--- src/rtl/fetch_unit_if.sv ---
// Instruction-memory fetch bus between the fetch unit (master) and instruction memory (slave).
interface fetch_unit_if;
    logic        imem_req;
    logic [31:0] imem_addr;
    logic        imem_ready;
    logic [31:0] imem_rdata;

    modport master (output imem_req, output imem_addr, input imem_ready, input imem_rdata);
    modport slave  (input imem_req, input imem_addr, output imem_ready, output imem_rdata);
endinterface

--- src/rtl/fetch_unit.sv ---
// Instruction fetch stage: sequential pc, redirect, stall and bubble handling,
// registered instruction with its address and an accepted-fetch counter.
//
// state | meaning
// BOOT  | single idle cycle after reset release, no request issued
// FETCH | requesting at pc; accept, bubble, stall or redirect each cycle
module fetch_unit #(
    parameter logic [31:0] RESET_PC = 32'h0000_0000
) (
    input  logic         clk,
    input  logic         rst_n,
    input  logic         stall,
    input  logic         pc_src,
    input  logic [31:0]  pc_target,
    fetch_unit_if.master imem,
    output logic [31:0]  instr,
    output logic [6:0]   op,
    output logic [31:0]  pc_out,
    output logic [31:0]  pc_plus4,
    output logic         instr_valid,
    output logic         misalign,
    output logic [15:0]  fetch_count
);

    typedef enum logic {BOOT, FETCH} state_t;

    state_t      state, state_nxt;
    logic [31:0] pc, pc_nxt;
    logic [31:0] instr_nxt, pc_out_nxt;
    logic        valid_nxt, misalign_nxt, req;
    logic [15:0] count_nxt;

    always_ff @(posedge clk) begin
        if (!rst_n) begin
            state       <= BOOT;
            pc          <= RESET_PC;
            instr       <= 32'h0;
            instr_valid <= 1'b0;
            pc_out      <= RESET_PC;
            misalign    <= 1'b0;
            fetch_count <= 16'h0;
        end else begin
            state       <= state_nxt;
            pc          <= pc_nxt;
            instr       <= instr_nxt;
            instr_valid <= valid_nxt;
            pc_out      <= pc_out_nxt;
            misalign    <= misalign_nxt;
            fetch_count <= count_nxt;
        end
    end

    always_comb begin
        state_nxt    = state;
        pc_nxt       = pc;
        instr_nxt    = instr;
        valid_nxt    = instr_valid;
        pc_out_nxt   = pc_out;
        misalign_nxt = 1'b0;
        count_nxt    = fetch_count;
        req          = 1'b0;
        case (state)
            BOOT: state_nxt = FETCH;
            FETCH: begin
                req = !stall && !pc_src;
                // Redirect wins over stall and any data returned this cycle.
                if (pc_src) begin
                    pc_nxt       = {pc_target[31:2], 2'b00};
                    instr_nxt    = 32'h0;
                    valid_nxt    = 1'b0;
                    misalign_nxt = |pc_target[1:0];
                end else if (!stall) begin
                    if (imem.imem_ready) begin
                        instr_nxt  = imem.imem_rdata;
                        pc_out_nxt = pc;
                        valid_nxt  = 1'b1;
                        pc_nxt     = pc + 32'd4;
                        count_nxt  = fetch_count + 16'd1;
                    end else begin
                        instr_nxt = 32'h0;
                        valid_nxt = 1'b0;
                    end
                end
            end
            default: state_nxt = BOOT;
        endcase
    end

    assign imem.imem_req  = req && rst_n;
    assign imem.imem_addr = pc;
    assign op             = instr[6:0];
    assign pc_plus4       = pc_out + 32'd4;

endmodule

--- src/flat_wrapper.sv ---
// flat-port wrapper written by rule: the top's interface ports become plain ports
module fetch_unit_flat 
#(
    parameter logic [31:0] RESET_PC = 32'h0000_0000
)
  (clk, rst_n, stall, pc_src, pc_target, instr, op, pc_out, pc_plus4, instr_valid, misalign, fetch_count, imem_imem_req, imem_imem_addr, imem_imem_ready, imem_imem_rdata);
  fetch_unit_if imem_i ();
  input  logic clk;
  input  logic rst_n;
  input  logic stall;
  input  logic pc_src;
  input  logic [31:0] pc_target;
  output logic [31:0] instr;
  output logic [6:0] op;
  output logic [31:0] pc_out;
  output logic [31:0] pc_plus4;
  output logic instr_valid;
  output logic misalign;
  output logic [15:0] fetch_count;
  output wire logic [$bits(imem_i.imem_req)-1:0] imem_imem_req;
  output wire logic [$bits(imem_i.imem_addr)-1:0] imem_imem_addr;
  input wire logic [$bits(imem_i.imem_ready)-1:0] imem_imem_ready;
  input wire logic [$bits(imem_i.imem_rdata)-1:0] imem_imem_rdata;
  assign imem_imem_req = imem_i.imem_req;
  assign imem_imem_addr = imem_i.imem_addr;
  assign imem_i.imem_ready = imem_imem_ready;
  assign imem_i.imem_rdata = imem_imem_rdata;
  fetch_unit #(.RESET_PC(RESET_PC)) u_core (.clk(clk), .rst_n(rst_n), .stall(stall), .pc_src(pc_src), .pc_target(pc_target), .imem(imem_i), .instr(instr), .op(op), .pc_out(pc_out), .pc_plus4(pc_plus4), .instr_valid(instr_valid), .misalign(misalign), .fetch_count(fetch_count));
endmodule
--- config.mk ---
export PLATFORM = asap7
export DESIGN_NAME = fetch_unit_flat
export DESIGN_NICKNAME = d
export VERILOG_FILES = /design/src/rtl/fetch_unit_if.sv /design/src/rtl/fetch_unit.sv /design/src/flat_wrapper.sv
export SDC_FILE = /design/constraint.sdc
export NUM_CORES = 1
export LEC_CHECK = 0
export BUFFER_PORTS_ARGS = -buffer_cell BUFx2_ASAP7_75t_R
export CAP_MARGIN = 20
export CORE_AREA = 1.2 1.2 15.2 15.4
export CORNER = WC
export DETAILED_ROUTE_END_ITERATION = 10
export DIE_AREA = 0 0 16.4 16.6
export PLACE_DENSITY = 0.79
export SLEW_MARGIN = 10
export SYNTH_ARGS = -nofsm -noshare
export SYNTH_HDL_FRONTEND = slang
export SYNTH_SLANG_ARGS = --single-unit
--- constraint.sdc ---
# times in ps, capacitances in fF
create_clock -name clk -period 429 [get_ports clk]
set_clock_uncertainty 5 [all_clocks]
set_input_delay 42.9 -clock clk [delete_from_list [all_inputs] [get_ports clk]]
set_output_delay 42.9 -clock clk [all_outputs]
set_load 10 [all_outputs]
# --- Word-level counts from Yosys, hierarchy flattened ---
# Cells that the tools add are included.
classes:
  bitwise_logic: 2
  addsub: 3
  n_reduce_logical: 10
  n_eq_ne: 1
  mux: 11
op_table:
  columns: ["operator", "count"]
  rows:
  - ["32-bit 2-to-1 mux", 6]
  - ["32-bit by 3-bit adder with 32-bit output, second input constant", 2]
  - ["16-bit by 1-bit adder with 16-bit output, second input constant", 1]
  - ["3-bit AND reduction", 2]
  - ["1-bit 2-to-1 mux", 5]
  - ["4-bit AND reduction", 1]
  - ["1-bit logical AND", 2]
  - ["1-bit logical NOT", 2]
  - ["2-bit by 1-bit != test with 1-bit output, second input constant", 1]
  - ["1-bit inverter", 2]
  - ["2-bit AND reduction", 1]
  - ["2-bit nonzero test", 1]
  - ["2-bit OR reduction", 1]
word_totals:
  reg_bits: 115
  inputBits: 69
  word_cells: 34

# --- Depth between registers and ports, before layout ---
# Gate-level depths: netlist of the first run.
depth:
  ltp_word: 4
  depth_mapped: 8

# --- Worst setup path after synthesis of the first run ---
# OpenSTA, ideal clock, no wires.
synth_timing:
  kind: "register -> output"
  start: "register u_core.pc_out[2]"
  end: "output pc_plus4[29]"
  path_slack_ps: -181.3
  arrival_ps: 562.4
  stages_incl_launch_ff: 7
  cell_sequence: "DFFHQNx1 > OR5x1 > OR3x1 > OR4x1 > BUFx3 > OR4x1 > XNOR2x1"
synth_via:
  elab_chain_cells: 1
synth_lines:
  columns: ["element", "line_no", "rtl"]
  rows:
  - ["from (decl)", "fetch_unit.sv:18", "output logic [31:0] pc_out,"]
  - ["from (signal assigned)", "fetch_unit.sv:47", "pc_out <= pc_out_nxt;"]
  - ["32-bit by 3-bit adder with 32-bit output", "fetch_unit.sv:92", "assign pc_plus4 = pc_out + 32'd4;"]
  - ["to (decl)", "flat_wrapper.sv:16", "output logic [31:0] pc_plus4;"]
# Every way passes these cells.

# --- Worst setup path after layout of the first run ---
layout_timing:
  start: "register u_core.pc_out[2]"
  end: "output pc_plus4[20]"
# The elaborated chain is that of the path after synthesis.

==> PnR_summary.wiki, run 1 <==
{| class="wikitable"
! Metric !! Value
|-
| Total track usage || 10.3%
|-
| Setup slack, reg-to-reg || -14 ps
|-
| Startpoint class of the critical path || register
|-
| Crit path capture || pc_plus4[20]
|-
| Number of sinks handled by clock tree synthesis || 111
|-
| Via density per instance || 6.89
|-
| Buffers from clock root to sink, at most || 2
|-
| Total negative slack || -3902 ps
|-
| Final critical-path setup slack || -194 ps
|-
| Launch instance of the worst register-to-register path || u_core.imem.imem_addr[16]$_SDFFE_PN0P_
|-
| Post-DP HPWL || 1780 um
|-
| Largest voltage drop on the vdd net || 1.91 mV
|-
| Mean routed wirelength per cell || 2.01 um
|-
| Diodes inserted || 0
|-
| Switching portion of total power || 32.3%
|-
| Total Wirelength || 2390 um
|-
| H-tree levels || 3
|-
| Category of the worst setup path capture point || output pin
|-
| Die Span X || 16.4 um
|-
| Worst-case reg-to-reg path depth || 5
|-
| Cells taking the most area after synthesis || DFFHQNx1 35%, BUFx2 7.9%, AND2x2 5.8%, INVx1 5.7%, AO32x1 4.9%
|-
| Pre-CTS setup slack || -112 ps
|-
| Area leader, netlist || DFFHQNx1
|-
| Share of post-route cells with drive strength above 1 || 52.4%
|-
| Relative contribution of sequential cells to total power || 47.6%
|-
| Max-cap check violation count || 0
|-
| Final count of hold timing violations || 0
|-
| Internal Pwr Total || 362 uW
|-
| Asr flop ratio synth || 0%
|-
| Overall die area || 272 um^2
|-
| Number of distinct library cells after synthesis || 32
|-
| Weighted congestion reported at the end of routability-driven placement || 0.554
|-
| Number of buffers added on ports || 216
|-
| Clock tree from TritonCTS || done
|-
| Worst-Margin Slew || 173 ps
|-
| Cell types with the highest counts after synthesis || 121 x INVx1, 111 x DFFHQNx1, 100 x BUFx2, 61 x AND2x2, 44 x NAND2x1
|-
| Avg Synthesized Cell Area || 0.117 um^2
|-
| Fraction of power consumed by combinational cells || 26.6%
|-
| Area after DPL || 112 um^2
|-
| Layout area overhead || 31.9%
|-
| Final Critical Period || 623 ps
|-
| CP max FO || 6
|-
| Synthesized instance count || 786
|-
| Highest clock rate || 1600 MHz
|-
| Clock buffers created by TritonCTS || 9
|-
| Hold WC Path Type || in -> reg
|-
| Origin of the worst setup path || u_core.pc_out[2]$_SDFFE_PN0P_
|-
| Root buffer selected by CTS || BUFx4
|-
| Number of top-level pins || 223
|-
| First-pass GRT wire length || 3660 um
|-
| Synth top area share || 35.1%
|-
| Origin of the worst min-delay path || pc_target[25]
|-
| LEAKAGE || 1.85 uW
|-
| Core box area || 196 um^2
|-
| Switching power summed over all nets || 173 uW
|-
| Req. time, crit path || 381 ps
|-
| Failing checks || setup timing
|-
| Number of pins exceeding their max-slew limit in the final report || 0
|-
| Starting density of the core || 47.1%
|-
| Total iterations of the first detailed-routing run || 4
|-
| Unrepaired setup endpoints after global routing || yes
|-
| Result of the run || finished, violations left
|-
| Syn Std Cell Area || 92.2 um^2
|-
| Startpoint-to-endpoint class of the critical path || reg -> out
|-
| Clock network latency to the later pin of the worst-skew pair || 100 ps
|-
| Proportion of power drawn by the clock network || 25.7%
|-
| PwrDens || 4420 mW/mm^2
|-
| Number of rows created at floorplan || 52
|-
| Leading register cell type out of synthesis || DFFHQNx1
|-
| Grt ovf || 0
|-
| Worst EP arrival || 575 ps
|-
| Maximum number of pins on one net before global-route repair || 56
|-
| R2r endpoint || u_core.imem.imem_addr[30]$_SDFFE_PN0P_
|-
| Headroom to the max-slew limit || 46.0%
|-
| Register bit total from synthesis || 111
|-
| Post-route antenna net violation count || 0
|-
| Number of remaining DRC errors || 0
|-
| Portion of the clock cycle consumed by the worst path in the final layout || 145%
|-
| Vias after detailed routing || 8218
|-
| Final setup violation count || 30
|-
| Seq/Total Area, Yosys || 35.1%
|-
| Final std cell area, no fill || 122 um^2
|-
| DR iter-0 viols || 200
|-
| Number of global-route vias before repair || 7586
|-
| Die height || 16.6 um
|-
| Post-layout nets || 1152
|-
| Register clock-pin slew on the reported worst setup and hold paths || 49 ps
|-
| Synthesis Warnings || 1
|-
| Count leader, synth || INVx1
|}
-- flip-flops by register name (all words and copies together) (netlist names) --
name and count:
u_core.imem.imem_addr 30, u_core.instr 32, u_core.fetch_count 16, u_core.pc_out 30, u_core.instr_valid 1, u_core.state 1, u_core.misalign 1
-- metal layers --
metal	track usage (%)	routed length [um]
M7	0	0
M6	0	0
M5	3.53	101
M4	4.96	342
M3	20.0	1120
M2	21.8	821
-- cells by family after synthesis --
logic type             synth area share, %
AO/OA/AOI/OAI                         20.2
buffers and inverters                 14.0
other                               0.0475
XOR/XNOR                              4.62
flip-flops                            35.1
AND/OR/NAND/NOR                       25.9
-- critical path, stage by stage, from the launching register on --
cell and delay, ps:
DFFHQNx2 101, OR5x1 73, OR3x1 55, BUFx3 33
OR3x2 66, OR4x1 65, XNOR2x2 47, BUFx6f 34
-- power groups by stage --
| stage | clock [uW] | combinational [uW] | sequential (uW) |
|---|---|---|---|
| after floorplan | 0 | 100 | 269 |
| after global placement | 0 | 131 | 266 |
| after detailed placement | 0 | 131 | 266 |
| after CTS | 139 | 142 | 256 |
| after global routing | 146 | 148 | 256 |
| final | 138 | 143 | 256 |
-- cell usage in the layout (no fill, tap or decap), drive strengths merged, types with 6 or more instances in the layout --
| master | instances |
|---|---|
| XNOR2 | 25 |
| BUF | 399 |
| OA211 | 37 |
| AND3 | 24 |
| OR3 | 41 |
| OA21 | 24 |
| AND2 | 61 |
| DFFHQN | 111 |
| NOR2 | 10 |
| AO21 | 30 |
| AOI21 | 10 |
| TIELO | 6 |
| OR2 | 12 |
| OR4 | 35 |
| NAND2 | 44 |
| AO32 | 39 |
| AND4 | 9 |
| OR5 | 15 |
| OAI21 | 17 |
| INV | 123 |
-- worst min path at each step --
stage	endpoint	slack (ps)	cells after the start
floorplan	u_core.state$_DFF_P_	22	0
global placement	u_core.imem.imem_addr[7]$_SDFFE_PN0P_	86	3
detailed placement	u_core.imem.imem_addr[7]$_SDFFE_PN0P_	88	3
CTS	u_core.imem.imem_addr[25]$_SDFFE_PN0P_	3	4
global route	u_core.imem.imem_addr[25]$_SDFFE_PN0P_	0.6	4
finish	u_core.imem.imem_addr[25]$_SDFFE_PN0P_	6	4
-- cell type report --
type                       instances  area [um^2]
tie                                6        0.262
timing repair buffer             385         31.4
sequential                       111         32.4
clock buffer                      14         1.68
tap                              104         3.03
fill                             989         74.0
inverter                         121         5.34
clock inverter                     2        0.219
multi-input combinational        449         47.3
-- through the flow --
| stage | utilization, % | cells | power [uW] | hold slack (ps) |
|---|---|---|---|---|
| 6_report | 62.1 | 1192 | 537 | 5.64 |
| 5_1_grt | 62.1 | 1192 | 550 | 0.603 |
| 4_1_cts | 61.3 | 1177 | 536 | 2.67 |
| 3_5_place_dp | 57.2 | 1107 | 398 | 87.7 |
| 3_3_place_gp | 57.2 | 1107 | 397 | 86.3 |
| 2_1_floorplan | - | 791 | 369 | 21.9 |
-- repair_timing --
action,4_1_cts,5_1_grt
hold buffers,51,0
setup buffers,3,15
endpoints found under the hold margin,48,0
pin swaps,14,19
gates resized for setup,81,23
endpoints found under the setup margin,37,46
Power figures use the tool's default switching activity.
==> inputs of run 2 (changes only) <==
--- a/config.mk
+++ b/config.mk
@@ -9,6 +9,7 @@
 export CAP_MARGIN = 20
 export CORE_AREA = 1.2 1.2 15.2 15.4
 export CORNER = WC
+export CTS_BUF_LIST = BUFx4_ASAP7_75t_R BUFx8_ASAP7_75t_R BUFx16f_ASAP7_75t_R
 export DETAILED_ROUTE_END_ITERATION = 10
 export DIE_AREA = 0 0 16.4 16.6
 export PLACE_DENSITY = 0.79
==> run 2 against run 1 <==
  * Via count down 0.19%
  * Clock power is 5% lower
  * Largest power group unchanged
  * Non-clock buffer count decreased by 2
  * Combinational power about the same
  * Clock-buffer cell count fell by 2
  * Fmax grew 0.29%
  * Critical path type unchanged
  * First-iteration DRC count increased by 3.5%
  * The flow still finishes with violations (setup timing)
  * Design area is 0.28% lower
  * Critical endpoint unchanged
  * Sequential share of layout area up 0.074 points
  * Routed wire length down 0.21%
==> PnR_summary.wiki, run 2 (same netlist as run 1, synthesis figures left out) <==
{| class="wikitable"
! Metric !! Value
|-
| Core box area || 196 um^2 (unchanged)
|-
| Root buffer selected by CTS || BUFx4 (unchanged)
|-
| Req. time, crit path || 381 ps (about the same)
|-
| Final Util || 62.0% (was 62.1%)
|-
| Hold WC Path Type || in -> reg (unchanged)
|-
| Headroom to the max-slew limit || 45.9% (was 46.0%)
|-
| Final std cell area, no fill || 121 um^2 (was 122 um^2)
|-
| Routed M4 length || 348 um (was 342 um)
|-
| Total negative slack || -3859 ps (was -3902 ps)
|-
| Portion of the clock cycle consumed by the worst path in the final layout || 145% (about the same)
|-
| Overall die area || 272 um^2 (unchanged)
|-
| Largest voltage drop on the vdd net || 1.96 mV (was 1.91 mV)
|-
| Total track usage || 10.3% (about the same)
|-
| Number of global-route vias before repair || 7558 (was 7586)
|-
| Share of post-route cells with drive strength above 1 || 52.3% (was 52.4%)
|-
| Diodes inserted || 0 (unchanged)
|-
| Fin Hold WS || 6.51 ps (was 5.64 ps)
|-
| Worst-case hold path end point || u_core.imem.imem_addr[25]$_SDFFE_PN0P_ (unchanged)
|-
| Final critical-path setup slack || -192 ps (was -194 ps)
|-
| CP max FO || 6 (unchanged)
|-
| Via density per instance || 6.89 (about the same)
|-
| Origin of the worst min-delay path || pc_target[25] (unchanged)
|-
| Clock network latency to the later pin of the worst-skew pair || 99 ps (was 100 ps)
|-
| Layout area overhead || 31.5% (was 31.9%)
|-
| Number of sinks handled by clock tree synthesis || 111 (unchanged)
|-
| Area after DPL || 112 um^2 (unchanged)
|-
| Number of remaining DRC errors || 0 (unchanged)
|-
| Cell at the slowest stage of the critical path || DFFHQNx2 (unchanged)
|-
| Maximum number of pins on one net before global-route repair || 56 (unchanged)
|-
| Final setup violation count || 29 (was 30)
|-
| Register clock-pin slew on the reported worst setup and hold paths || 48 ps (was 49 ps)
|-
| Weighted congestion reported at the end of routability-driven placement || 0.554 (unchanged)
|-
| Number of flip-flops in the largest register || 32 (unchanged)
|-
| Die height || 16.6 um (unchanged)
|-
| Launch instance of the worst register-to-register path || u_core.imem.imem_addr[16]$_SDFFE_PN0P_ (unchanged)
|-
| LEAKAGE || 1.84 uW (was 1.85 uW)
|-
| Leading cell types in the layout, fill and taps excluded || 324 x BUFx2, 119 x INVx1, 110 x DFFHQNx1 (was 325 x BUFx2, 119 x INVx1, 110 x DFFHQNx1)
|-
| Post-DP HPWL || 1780 um (unchanged)
|-
| Buffers from clock root to sink, at most || 2 (unchanged)
|-
| Largest register by flop count || u_core.instr (unchanged)
|-
| Hold-critical path depth || 4 (unchanged)
|-
| Cell breakdown of the critical path || OR5x1, OR3x1, BUFx3, OR3x2, OR4x1, XNOR2x2, BUFx6f (unchanged)
|-
| Number of buffers added on ports || 216 (unchanged)
|-
| Mean routed wirelength per cell || 2.00 um (was 2.01 um)
|-
| Starting density of the core || 47.1% (unchanged)
|-
| Worst EP arrival || 574 ps (was 575 ps)
|-
| Result of the run || finished, violations left (unchanged)
|-
| Worst-Margin Slew || 173 ps (about the same)
|-
| Unrepaired setup endpoints after global routing || yes (unchanged)
|-
| Number of rows created at floorplan || 52 (unchanged)
|-
| Number of pins exceeding their max-slew limit in the final report || 0 (unchanged)
|-
| Post-layout nets || 1150 (was 1152)
|-
| Die Span X || 16.4 um (unchanged)
|-
| Detailed-routing wirelength on M2 || 812 um (was 821 um)
|-
| Most common cell after layout, fill and taps aside || BUFx2 (unchanged)
|-
| Failing checks || setup timing (unchanged)
|-
| Post-route antenna net violation count || 0 (unchanged)
|-
| H-tree levels || 3 (unchanged)
|-
| Grt ovf || 0 (unchanged)
|-
| Peak per-stage delay on the critical path || 101 ps (about the same)
|-
| Startpoint class of the critical path || register (unchanged)
|-
| Final count of hold timing violations || 0 (unchanged)
|-
| First-pass GRT wire length || 3650 um (was 3660 um)
|-
| Total iterations of the first detailed-routing run || 4 (unchanged)
|-
| R2r endpoint || u_core.imem.imem_addr[30]$_SDFFE_PN0P_ (unchanged)
|-
| Setup slack, reg-to-reg || -16 ps (was -14 ps)
|-
| Pwr Total || 530 uW (was 537 uW)
|-
| Routed wl M3 || 1130 um (was 1120 um)
|-
| PwrDens || 4370 mW/mm^2 (was 4420 mW/mm^2)
|-
| Total Wirelength || 2390 um (about the same)
|-
| Category of the worst setup path capture point || output pin (unchanged)
|-
| Number of top-level pins || 223 (unchanged)
|-
| Highest clock rate || 1610 MHz (was 1600 MHz)
|-
| Clock buffers created by TritonCTS || 9 (unchanged)
|-
| DR iter-0 viols || 207 (was 200)
|-
| Max-cap check violation count || 0 (unchanged)
|-
| Final Critical Period || 621 ps (was 623 ps)
|-
| Startpoint-to-endpoint class of the critical path || reg -> out (unchanged)
|-
| Worst-case reg-to-reg path depth || 5 (unchanged)
|-
| Vias after detailed routing || 8202 (was 8218)
|-
| Clock tree from TritonCTS || done (unchanged)
|}
[run 2: cell types whose count changed in the layout (fill, tap and decap cells not counted), sizes merged]
| cell | delta |
|---|---|
| BUF | -4 |
| INV | +2 |
[run 2: through the flow]
step | std cells | worst slack (ps)
after floorplan | 791 | -151
after global placement | 1107 | -106
after detailed placement | 1107 | -112
after CTS | 1177 | -200
after global routing | 1190 | -214
final | 1190 | -192
[run 2: critical path, delay by kind of cell, from the launching register on]
family	cells	cell delay, ps
buf+inv	2	66
xor+xnor	1	47
simple gates	4	259
flops	1	101
[run 2: worst max-delay path by stage]
stage | from | end | slack (ps) | cells past startpoint
after floorplan | u_core.pc_out[2]$_SDFFE_PN0P_ | pc_plus4[29] | -151 | 6
after global placement | u_core.pc_out[6]$_SDFFE_PN0P_ | pc_plus4[20] | -106 | 7
after detailed placement | u_core.pc_out[6]$_SDFFE_PN0P_ | pc_plus4[23] | -112 | 7
after CTS | u_core.pc_out[6]$_SDFFE_PN0P_ | pc_plus4[23] | -200 | 7
after global routing | u_core.pc_out[6]$_SDFFE_PN0P_ | pc_plus4[29] | -214 | 6
final | u_core.pc_out[2]$_SDFFE_PN0P_ | pc_plus4[20] | -192 | 7
[run 2: timing repair]
| item | in CTS | in global routing |
|---|---|---|
| resized for setup | 81 | 23 |
| setup endpoints to repair | 37 | 46 |
| hold buffers | 51 | 0 |
| pin swaps | 14 | 17 |
| endpoints found under the hold margin | 48 | 0 |
| setup buffers | 3 | 13 |
[run 2: cell type report]
type / instances / area, um^2
fill: 1000 / 74.4
multi-input combinational: 449 / 47.3
sequential: 111 / 32.4
timing repair buffer: 383 / 31.2
inverter: 121 / 5.34
tap: 104 / 3.03
clock buffer: 12 / 1.44
clock inverter: 4 / 0.335
tie: 6 / 0.262
[run 2: power breakdown]
part	switching [uW]	internal (uW)
clock	79.6	51.8
sequential	4.76	251
combinational	88.1	53.4
[run 2: metal layers]
| layer | track usage (%) | part of all wire, % | vias to the layer above |
|---|---|---|---|
| M6 | 0 | 0 | 0 |
| M7 | 0 | 0 | - |
| M2 | 21.9 | 34 | 4249 |
| M4 | 4.98 | 15 | 112 |
| M3 | 20.0 | 47 | 620 |
| M1 | - | - | 3221 |
| M5 | 3.33 | 4.1 | 0 |
==> inputs of run 3 (changes only) <==
==> constraint.sdc (replaced) <==
# times in ps, capacitances in fF
create_clock -name clk -period 429 [get_ports clk]
set_clock_uncertainty 5 [all_clocks]
set_input_delay 0 -clock clk [delete_from_list [all_inputs] [get_ports clk]]
set_output_delay 0 -clock clk [all_outputs]
set_load 10 [all_outputs]
==> run 3 against run 2 <==
  * The run still ends with setup timing unresolved
  * Cell count increased by 6.9%
  * Setup slack improved by 45 ps
  * Sequential share of layout area decreased by 1.2 points
  * First-iteration DRC count increased by 44%
  * Global-route usage increased by 0.73 points
  * Register-to-register slack got worse by 3 ps
  * Critical path type unchanged
  * Flip-flop and latch count unchanged
==> PnR_summary.wiki, run 3 (same netlist as run 1, synthesis figures left out) <==
{| class="wikitable"
! Metric !! Value
|-
| Routed M4 length || 380 um (was 348 um)
|-
| Core box area || 196 um^2 (unchanged)
|-
| CP max FO || 6 (unchanged)
|-
| Die height || 16.6 um (unchanged)
|-
| Total iterations of the first detailed-routing run || 4 (unchanged)
|-
| Overall die area || 272 um^2 (unchanged)
|-
| Number of flip-flops in the largest register || 32 (unchanged)
|-
| Diodes inserted || 0 (unchanged)
|-
| Maximum number of pins on one net before global-route repair || 51 (was 56)
|-
| Number of fill cells || 961 (was 1000)
|-
| Final critical-path setup slack || -147 ps (was -192 ps)
|-
| Result of the run || finished, violations left (unchanged)
|-
| Grt ovf || 0 (unchanged)
|-
| Library cell appearing most often on the critical path || OR3x1
|-
| Largest voltage drop on the vdd net || 2.09 mV (was 1.96 mV)
|-
| Post-route antenna net violation count || 0 (unchanged)
|-
| Share of post-route cells with drive strength above 1 || 55.6% (was 52.3%)
|-
| Number of buffers added on ports || 216 (unchanged)
|-
| Number of rows created at floorplan || 52 (unchanged)
|-
| Clock buffers created by TritonCTS || 9 (unchanged)
|-
| Most common cell after layout, fill and taps aside || BUFx2 (unchanged)
|-
| Unrepaired setup endpoints after global routing || yes (unchanged)
|-
| Highest clock rate || 1740 MHz (was 1610 MHz)
|-
| Mean routed wirelength per cell || 2.00 um (about the same)
|-
| Number of global-route vias before repair || 8151 (was 7558)
|-
| Number of remaining DRC errors || 0 (unchanged)
|-
| Cell breakdown of the critical path || OR5x1, OR3x1, BUFx3, OR3x1, OR4x1, XNOR2x2, BUFx6f (was OR5x1, OR3x1, BUFx3, OR3x2, OR4x1, XNOR2x2, BUFx6f)
|-
| Multi-input gate area || 47.3 um^2 (about the same)
|-
| Number of sinks handled by clock tree synthesis || 111 (unchanged)
|-
| Post-DP HPWL || 1770 um (was 1780 um)
|-
| Non-filler cells in the finished layout || 1272 (was 1190)
|-
| Worst EP arrival || 571 ps (was 574 ps)
|-
| Final count of hold timing violations || 0 (unchanged)
|-
| Via density per instance || 6.79 (was 6.89)
|-
| Buffers plus inverters on the worst setup path || 2 (unchanged)
|-
| Final Critical Period || 576 ps (was 621 ps)
|-
| H-tree levels || 3 (unchanged)
|-
| Max-cap check violation count || 0 (unchanged)
|-
| Peak per-stage delay on the critical path || 88 ps (was 101 ps)
|-
| Post-layout nets || 1232 (was 1150)
|-
| Cell family with the largest share of critical-path delay || simple AND/OR/NAND/NOR gates (unchanged)
|-
| Hold WC Path Type || in -> reg (unchanged)
|-
| Detailed-routing wirelength on M2 || 846 um (was 812 um)
|-
| First-pass GRT wire length || 3940 um (was 3650 um)
|-
| Category of the worst setup path capture point || output pin (unchanged)
|-
| Register clock-pin slew on the reported worst setup and hold paths || 47 ps (was 48 ps)
|-
| Headroom to the max-slew limit || 43.1% (was 45.9%)
|-
| Sequential cell area || 32.4 um^2 (unchanged)
|-
| Die Span X || 16.4 um (unchanged)
|-
| Cell Count Post-Placement || 1097 (was 1107)
|-
| Vias after detailed routing || 8635 (was 8202)
|-
| Portion of the clock cycle consumed by the worst path in the final layout || 134% (was 145%)
|-
| Largest register by flop count || u_core.instr (unchanged)
|-
| DR iter-0 viols || 298 (was 207)
|-
| Routed wl M3 || 1220 um (was 1130 um)
|-
| Total Wirelength || 2540 um (was 2390 um)
|-
| Root buffer selected by CTS || BUFx4 (unchanged)
|-
| Cell at the slowest stage of the critical path || DFFHQNx1 (was DFFHQNx2)
|-
| Final Util || 65.0% (was 62.0%)
|-
| LEAKAGE || 1.92 uW (was 1.84 uW)
|-
| Startpoint class of the critical path || register (unchanged)
|-
| Clock tree from TritonCTS || done (unchanged)
|-
| Leading cell types in the layout, fill and taps excluded || 414 x BUFx2, 119 x INVx1, 110 x DFFHQNx1 (was 324 x BUFx2, 119 x INVx1, 110 x DFFHQNx1)
|-
| Final setup violation count || 28 (was 29)
|-
| Number of top-level pins || 223 (unchanged)
|-
| Pwr Total || 540 uW (was 530 uW)
|-
| Buffers from clock root to sink, at most || 2 (unchanged)
|-
| Failing checks || setup timing (unchanged)
|-
| Weighted congestion reported at the end of routability-driven placement || 0.538 (was 0.554)
|-
| Worst-Margin Slew || 182 ps (was 173 ps)
|-
| Layout area overhead || 38.0% (was 31.5%)
|-
| PwrDens || 4240 mW/mm^2 (was 4370 mW/mm^2)
|-
| Fin Hold WS || 3.24 ps (was 6.51 ps)
|-
| Number of pins exceeding their max-slew limit in the final report || 0 (unchanged)
|-
| Starting density of the core || 47.1% (unchanged)
|-
| Total track usage || 11.0% (was 10.3%)
|-
| Req. time, crit path || 424 ps (was 381 ps)
|-
| Pre-CTS setup slack || -69.5 ps (was -112 ps)
|-
| Startpoint-to-endpoint class of the critical path || reg -> out (unchanged)
|-
| Clock network latency to the later pin of the worst-skew pair || 100 ps (was 99 ps)
|}
run 3: cell count changes in the layout (fill, tap and decap cells not counted), sizes merged:
| cell | before | now |
|---|---|---|
| BUF | 395 | 476 |
| INV | 125 | 126 |
run 3: worst paths after layout:
path,from,end,slack (ps),cells past startpoint
hold / removal,stall,u_core.instr_valid$_SDFFE_PN0P_,3,5
hold reg to reg,u_core.fetch_count[2]$_SDFFE_PN0P_,u_core.fetch_count[2]$_SDFFE_PN0P_,98,2
setup reg to reg,u_core.imem.imem_addr[16]$_SDFFE_PN0P_,u_core.imem.imem_addr[30]$_SDFFE_PN0P_,-19,5
setup / recovery,u_core.pc_out[6]$_SDFFE_PN0P_,pc_plus4[20],-147,7
run 3: layout make-up:
| class | instances | share of cell area [%] |
|---|---|---|
| tie | 6 | 0.206 |
| multi-input combinational | 449 | 37.2 |
| timing repair buffer | 465 | 29.3 |
| clock buffer | 11 | 1.05 |
| tap | 104 | 2.39 |
| clock inverter | 5 | 0.275 |
| inverter | 121 | 4.20 |
| sequential | 111 | 25.5 |
run 3: stage by stage:
stage          setup TNS, ps  area [um^2]
3_3_place_gp            -832          111
6_report               -2732          127
5_1_grt                -3314          127
2_1_floorplan          -1377         92.9
3_5_place_dp            -940          111
4_1_cts                -3032          125
run 3: worst register-to-register path: cells and delay by family (launching register included):
family / cells / stage delay [ps]
flops: 1 / 96
simple gates: 5 / 326
run 3: timing repair:
| action | 4_1_cts | 5_1_grt |
|---|---|---|
| pin swaps | 17 | 24 |
| hold buffers | 136 | 10 |
| resized for setup | 83 | 15 |
| setup endpoints to repair | 34 | 40 |
| endpoints found under the hold margin | 65 | 10 |
| setup buffers | 5 | 10 |
run 3: power by group:
part | switching [uW] | internal [uW]
registers | 4.87 | 251
clock network | 80.9 | 48.9
logic | 91.5 | 60.9
run 3: metal layers:
layer | vias to the layer above | share of wire [%] | track usage, %
M6 | 0 | 0 | 0
M3 | 652 | 48 | 22.3
M4 | 108 | 15 | 5.01
M5 | 0 | 3.6 | 3.15
M2 | 4490 | 33 | 23.0
M7 | - | 0 | 0
M1 | 3385 | - | -
